<file path="src/rtl/pipe_stage_reg.sv">
// Pipeline stage register with valid/ready handshake, flush, and invalid-payload idling.
// Define PIPE_STAGE_SKID_EN for the two-entry skid buffer with a registered in_ready.
module pipe_stage_reg #(
    parameter int              INSTR_W  = 32,
    parameter int              PC_W     = 32,
    parameter int              SIDE_W   = 8,
    parameter logic [PC_W-1:0] PC_RESET = 32'h0000_3000
) (
    input  logic               clk,
    input  logic               reset,
    input  logic               flush,
    input  logic               in_valid,
    output logic               in_ready,
    input  logic [INSTR_W-1:0] in_instr,
    input  logic [PC_W-1:0]    in_pc,
    input  logic [SIDE_W-1:0]  in_side,
    output logic               out_valid,
    input  logic               out_ready,
    output logic [INSTR_W-1:0] out_instr,
    output logic [PC_W-1:0]    out_pc,
    output logic [SIDE_W-1:0]  out_side,
    output logic [1:0]         occupancy
);

    typedef struct packed {
        logic [INSTR_W-1:0] instr;
        logic [PC_W-1:0]    pc;
        logic [SIDE_W-1:0]  side;
    } entry_t;

    // State encoding doubles as the occupancy count.
    typedef enum logic [1:0] {
        ST_EMPTY = 2'd0,
        ST_ONE   = 2'd1,
        ST_FULL  = 2'd2
    } state_t;

    localparam entry_t NOP_ENTRY = '{instr: '0, pc: PC_RESET, side: '0};

    state_t state, state_next;
    entry_t main_q, main_d;
    entry_t in_entry;
    logic   accept, transfer;

    assign in_entry  = '{instr: in_instr, pc: in_pc, side: in_side};
    assign out_valid = (state != ST_EMPTY);
    assign accept    = in_valid && in_ready;
    assign transfer  = out_valid && out_ready;
    assign occupancy = state;
    assign out_instr = main_q.instr;
    assign out_pc    = main_q.pc;
    assign out_side  = main_q.side;

`ifdef PIPE_STAGE_SKID_EN
    entry_t skid_q, skid_d;
    logic   in_ready_q;

    // NOTE: in_ready is a flop, so out_ready never reaches upstream combinationally.
    assign in_ready = in_ready_q;
`else
    assign in_ready = !out_valid || out_ready;
`endif

    always_comb begin
        // NOTE: every output of this block gets a default first, so no path infers a latch.
        state_next = state;
        main_d     = main_q;
`ifdef PIPE_STAGE_SKID_EN
        skid_d     = skid_q;
`endif
        if (flush) begin
            state_next = ST_EMPTY;
            main_d     = NOP_ENTRY;
`ifdef PIPE_STAGE_SKID_EN
            skid_d     = NOP_ENTRY;
`endif
        end else begin
            case (state)
                ST_EMPTY: begin
                    if (accept) begin
                        state_next = ST_ONE;
                        main_d     = in_entry;
                    end
                end
                ST_ONE: begin
                    if (accept && transfer) begin
                        main_d = in_entry;
`ifdef PIPE_STAGE_SKID_EN
                    end else if (accept) begin
                        state_next = ST_FULL;
                        skid_d     = in_entry;
`endif
                    end else if (transfer) begin
                        state_next = ST_EMPTY;
                        main_d     = NOP_ENTRY;
                    end
                end
`ifdef PIPE_STAGE_SKID_EN
                ST_FULL: begin
                    // Skid is always the younger entry, so it moves up behind the departing head.
                    if (transfer) begin
                        state_next = ST_ONE;
                        main_d     = skid_q;
                        skid_d     = NOP_ENTRY;
                    end
                end
`endif
                default: begin
                    state_next = ST_EMPTY;
                    main_d     = NOP_ENTRY;
                end
            endcase
        end
    end

    // NOTE: payloads are reset too, so an idle stage always presents a defined NOP and PC.
    always_ff @(posedge clk) begin
        if (reset) begin
            state      <= ST_EMPTY;
            main_q     <= NOP_ENTRY;
`ifdef PIPE_STAGE_SKID_EN
            skid_q     <= NOP_ENTRY;
            in_ready_q <= 1'b1;
`endif
        end else begin
            state      <= state_next;
            main_q     <= main_d;
`ifdef PIPE_STAGE_SKID_EN
            skid_q     <= skid_d;
            in_ready_q <= (state_next != ST_FULL);
`endif
        end
    end

endmodule

</file>
<file path="config.mk">
export PLATFORM = asap7
export DESIGN_NAME = pipe_stage_reg
export DESIGN_NICKNAME = d
export VERILOG_FILES = /design/src/rtl/pipe_stage_reg.sv
export SDC_FILE = /design/constraint.sdc
export NUM_CORES = 1
export LEC_CHECK = 0
export BUFFER_PORTS_ARGS = -buffer_cell BUFx2_ASAP7_75t_R
export CORE_ASPECT_RATIO = 0.9
export CORE_UTILIZATION = 46
export CORNER = BC
export CTS_CLUSTER_SIZE = 25
export DETAILED_ROUTE_END_ITERATION = 7
export PLACE_DENSITY = 0.91
export SETUP_SLACK_MARGIN = 15.0
export SYNTH_ARGS = -nofsm -noshare
export SYNTH_HDL_FRONTEND = slang
export SYNTH_SLANG_ARGS = --single-unit
</file>
<file path="constraint.sdc">
# times in ps, capacitances in fF
create_clock -name clk -period 193 [get_ports clk]
set_clock_uncertainty 15 [all_clocks]
set_input_delay 38.6 -clock clk [delete_from_list [all_inputs] [get_ports clk]]
set_output_delay 38.6 -clock clk [all_outputs]
set_load 2 [all_outputs]
</file>
==> metrics, run 1 <==
Crit path arrival time between 200 and 250 ps; area of the multi-input gates 9.11 um2; final setup fails 0; nets around 560; overall global routing resource usage under 10%; Worst R2R Path Depth 6; CP endpoint kind register; Post-DRT Antenna Nets 0; fin cells roughly 550; Peak VDD IR 5560 uV; WL/cell 1.81 um; ys async rst share 0%; register area share after synthesis roughly 59%; drt pass-1 iters 4; most numerous cell in the Yosys netlist INVx1; xor-xnor portion of the synthesized cell area 0%; Clock Sinks between 70 and 80; fillcell total between 300 and 400; Leak approximately 33 nW; Area contributors post-synth DFFHQNx1, AO32x1, INVx1, BUFx6f, BUFx2; drt total wl about 1000 um; critical path launch point type register; Min-Delay Path Class in2reg; Post-DP Area 47.3 um2; Mapped Nets between 300 and 400; post-synthesis compound-gate area fraction about a quarter; post-synthesis instance area roughly 36 um2; routability cong. ~0.55; Vias/cell around 6.3; Levels on crit path 6; Hold Path Stages 3; final hold vios 0; fin area 55.4 um2; Crit-path slowest cell DFFHQNx1; placed cell count 447; Final Hold Slack roughly 3.2 ps; Max Cap Viol 0; Fmax 5340 MHz; #FFs+latches synth 73; post-synthesis instance total 255; Clock power frac 31.8%; Setup TNS Final 0 ps; remaining global-route overflow 0; WP buf/inv 3; pre-CTS WS approximately 15 ps; synthesis-to-finish area growth 52.7%; port bufs between 150 and 200; Clock Latency Late Sink about 44 ps; CTS tree built; simple-gate share of the synthesized area roughly 1.2%; CP top delay family buffers and inverters; Seq pwr share 53.0%; register area roughly 21 um2; Yosys top cell area share approximately 59%; Yosys warning total 1; drt drc 0; first-pass GRT wire length roughly 1500 um; Crit path top cell by count BUFx3; CTS root buf BUFx2; top_reg_cell synth DFFHQNx1; total CTS buffers 9; sw frac between 20% and 30%; Die Span Y around 10 um; DR iter-0 viols approximately 110; Final Max Tran Viols 0; max incr delay on CP 46 ps; Starting Density about half; largest net degree at the start of global routing 73; Psw approximately 0.27 mW; area of the core 75.2 um2; Worst Slack Setup Final just under 6 ps; Post-DP HPWL ~630 um; RSZ-0062 raised after global routing true; outcome finished, final reports clean; WS Path Type reg2reg; Reg clk slew, reported paths approximately 26 ps; pwr/cell area a little over 20,000 nW/um2; Distinct cells, synth 14; CP cell instances BUFx3 > BUFx3 > NAND2x1 > OA211x2 > BUFx6f > AO32x1; share of post-route cells with drive strength above 1 a little over half; Post-synth top cells INVx1, DFFHQNx1, AO32x1; M3 wire len around 460 um; cell row count 30; M2 wire length between 200 and 300 um; worst-path maximum fanout 20; WL M4 roughly 160 um; diode count 0; area share of fa/ha/maj cells after synthesis 0%; Die Span X 11.4 um; Die Area between 100 and 150 um2; Vias approximately 3,400; worst rel slew slack a little under 60%; Max Root-Sink Buffers 2; Pint between 0.8 and 0.9 mW; area leader, netlist DFFHQNx1; min Tclk post-route ~190 ps; number of global-route vias before repair roughly 3,400; power share of the combinational group between 10% and 20%; critical path required time ~210 ps; combinational family with the most area after synthesis compound AO/OA/AOI/OAI gates; Period Utilization, post-route 97.0%; syn_area_per_cell between 0.1 and 0.15 um2; Worst-Margin Slew roughly 130 ps; I/O pins ~150; H-tree Lvls 3
-- layout by cell type (no fill, tap or decap), drive strengths merged --
cell type,netlist,routed
AND2,1,1
AND3,1,1
AO32,70,70
AOI22,2,2
BUF,25,256
DFFHQN,73,73
INV,77,78
NAND2,1,1
NOR2,2,2
OA21,1,1
OA211,1,1
TIELO,1,1
-- final cells by class --
class                      count  area share [%]
sequential                    73            38.4
timing repair buffer         241            33.0
multi-input combinational     79            16.4
inverter                      77            6.13
tap                           60            3.16
clock buffer                  15            2.63
clock inverter                 1           0.132
tie                            1          0.0789
-- cell families (layout without fill, tap and decap cells) --
family | Yosys count | in the layout
buf+inv | 102 | 334
compound gates | 74 | 74
flops | 73 | 73
simple gates | 5 | 5
other cells | 1 | 1
-- layer usage --
metal | GRT usage, % | share of wire, % | vias up
M7 | 0 | 0 | -
M6 | 0 | 0 | 0
M4 | 6.21 | 16 | 101
M5 | 5.78 | 8.7 | 0
M1 | - | - | 1336
M3 | 19.6 | 46 | 332
M2 | 17.6 | 29 | 1662
-- final timing paths --
check        slack [ps]                    endpoint                       from
min reg2reg          21     out_pc[13]$_SDFFE_PP1P_    out_pc[13]$_SDFFE_PP1P_
max                   6  out_instr[17]$_SDFFE_PP0P_  occupancy[0]$_SDFFE_PP0P_
max reg2reg           6  out_instr[17]$_SDFFE_PP0P_  occupancy[0]$_SDFFE_PP0P_
min                   3  out_instr[19]$_SDFFE_PP0P_               in_instr[19]
-- worst reg2reg max path, delay by kind of cell (launching register included) --
kind	cells	stage delay (ps)
flip-flops	1	46
buffers and inverters	3	55
AND/OR/NAND/NOR	1	8
AO/OA/AOI/OAI	2	56
-- power groups by stage --
stage	Sequential (mW)	Combinational, mW	Clock (mW)
after floorplan	0.619	0.0751	0
after global placement	0.619	0.126	0
after detailed placement	0.619	0.128	0
after CTS	0.597	0.163	0.361
after global routing	0.598	0.178	0.378
final	0.597	0.171	0.357
-- sequential cells by signal, indices dropped and copies added (netlist names) --
register and cells:
out_instr 32, out_pc 32, out_side 8, occupancy 1
-- stage by stage --
| stage | utilization, % | power [mW] |
|---|---|---|
| floorplan | - | 0.694 |
| global route | 73.7 | 1.15 |
| detailed placement | 62.9 | 0.747 |
| global placement | 62.9 | 0.745 |
| finish | 73.7 | 1.13 |
| CTS | 72.4 | 1.12 |
-- repair_timing --
action / CTS / global route
hold buffers: 73 / 7
setup buffers: 2 / 0
pin swaps: 1 / 3
cloned: 0 / 2
resized for setup: 5 / 5
hold endpoints to repair: 73 / 7
endpoints found under the setup margin: 3 / 74
No activity file was read; power rests on OpenSTA's default activity.
==> run 2, diff against run 1 <==
Settings changed: CORE_ASPECT_RATIO 0.9 to 1.25, CORE_MARGIN set to 0.5, GPL_ROUTABILITY_DRIVEN set to 0.
==> metrics, run 2 (same netlist as run 1, synthesis figures left out) <==
Period Utilization, post-route between 90% and 100%; critical path launch point type register; Hold Path Stages 3; Starting Density a little under half; Vias around 3,500; remaining global-route overflow 0; critical path required time around 140 ps; Seq pwr share roughly 50%; placed cell count about 460; worst hold path endpoint out_instr[0]$_SDFFE_PP0P_; fin cells 567; CP endpoint kind output port; Final Max Tran Viols 0; final core occ roughly three quarters; Reg clk slew, reported paths about 24 ps; CTS tree built; max incr delay on CP ~50 ps; Peak VDD IR roughly 7400 uV; RR Endpoint out_pc[2]$_SDFFE_PP0P_; Leak 33.1 nW; overall global routing resource usage 11.1%; Worst-Margin Slew approximately 120 ps; commonest non-fill, non-tap cell in the layout BUFx2; drt total wl about 900 um; Crit-path slowest cell DFFHQNx1; RSZ-0062 raised after global routing true; pre-CTS WS approximately 13 ps; Die Area between 90 and 100 um2; H-tree Lvls 3; drt drc 0; number of global-route vias before repair 3,390; Vias/cell around 6.2; worst-path maximum fanout 4; power share of the combinational group between 10% and 20%; I/O pins 153; outcome finished, final reports clean; Post-DP HPWL 543 um; Min-Delay Path Class in2reg; final setup fails 0; cell row count 36; nets between 500 and 600; WL/cell 1.60 um; setup bufs post-CTS 0; Reg-to-Reg Start occupancy[0]$_SDFFE_PP0P_; Max Root-Sink Buffers 2; Die Span X 8.95 um; M2 wire length roughly 240 um; share of post-route cells with drive strength above 1 roughly 54%; M3 wire len a little under 500 um; Pint 0.907 mW; WL M4 ~120 um; fillcell total about 330; Post-DRT Antenna Nets 0; Psw ~0.27 mW; commonest cells after routing, fill and taps aside BUFx2, INVx1, DFFHQNx1; Fmax 5300 MHz; pwr/cell area approximately 21,000 nW/um2; CP cell instances NOR2x1 > INVx2 > BUFx3; largest net degree at the start of global routing 73; Die Span Y between 10 and 15 um; Max Cap Viol 0; min Tclk post-route around 190 ps; Worst R2R Path Depth 4; area of the core 76.6 um2; WS Path Type reg2out; port bufs between 150 and 200; sw frac about 23%; Crit path arrival time 135 ps; Clock power frac between 30% and 40%; total CTS buffers 9; synthesis-to-finish area growth 55.2%; Clock Latency Late Sink ~45 ps; overall power 1.18 mW; Worst Slack Setup Final about 4.4 ps; DR iter-0 viols 103; Hold Path Origin in_instr[0]; Clock Sinks 73; final hold vios 0; drt pass-1 iters 4; CTS root buf BUFx2; first-pass GRT wire length between 1000 and 1500 um; diode count 0; reg-to-reg setup timing slack about 18 ps; worst rel slew slack about 63%
==> run 2: changes by cell type in the layout (fill, tap and decap cells not counted) <==
cell     change
BUFx6f       +2
BUFx4f       -1
BUFx12f      -2
INVx2        -1
INVx1        +1
BUFx3        -4
BUFx2       +12
BUFx12       +2
INVx3        -1
==> run 2: worst max-delay path, delay by kind of cell, from the launching register on <==
kind          cells  cell delay (ps)
simple gates      1               16
flops             1               50
buf+inv           2               24
==> run 2: how the worst max path moves through the flow <==
stage	start	end	slack, ps	depth (start not counted)
finish	occupancy[0]$_SDFFE_PP0P_	in_ready	4	3
global route	occupancy[0]$_SDFFE_PP0P_	in_ready	-2	3
global placement	reset	out_instr[28]$_SDFFE_PP0P_	16	5
floorplan	occupancy[0]$_SDFFE_PP0P_	out_instr[0]$_SDFFE_PP0P_	32	5
CTS	occupancy[0]$_SDFFE_PP0P_	in_ready	4	3
detailed placement	reset	out_instr[22]$_SDFFE_PP0P_	13	5
==> run 2: stage by stage <==
step	hold slack, ps	TNS, ps	cell area, um2
2_1_floorplan	19.2	0	36.3
3_3_place_gp	20.6	0	47.7
3_5_place_dp	20.6	0	47.7
4_1_cts	1.56	0	55.0
5_1_grt	-0.303	-1.89	56.3
6_report	3.40	0	56.3
==> run 2: power by group through the flow <==
stage,Clock (mW),Combinational (mW),Sequential [mW]
detailed placement,0,0.127,0.619
global route,0.428,0.179,0.598
CTS,0.411,0.161,0.597
floorplan,0,0.0751,0.619
finish,0.410,0.172,0.597
global placement,0,0.126,0.619
==> run 2: timing repair <==
item                                    4_1_cts  5_1_grt
hold buffers                                 76       18
pin swaps                                     1        0
endpoints found under the hold margin        73       18
endpoints found under the setup margin        3        3
gates resized for setup                       3        0
==> run 2: final cells by class <==
class	count	area, um2	share of cell area, %
Inverter	77	3.38	6.00
Multi-Input combinational cell	79	9.11	16.2
Sequential cell	73	21.3	37.8
Tie cell	1	0.0437	0.0776
Clock buffer	15	1.78	3.16
Timing Repair Buffer	250	18.6	33.1
Tap cell	72	2.10	3.73
==> run 2: routing by layer <==
metal | track usage [%] | part of all wire, % | up-vias
M7 | 0 | 0 | -
M6 | 0 | 0 | 0
M5 | 5.08 | 6.1 | 0
M4 | 4.52 | 13 | 98
M3 | 24.3 | 53 | 337
M2 | 20.2 | 27 | 1713
M1 | - | - | 1353
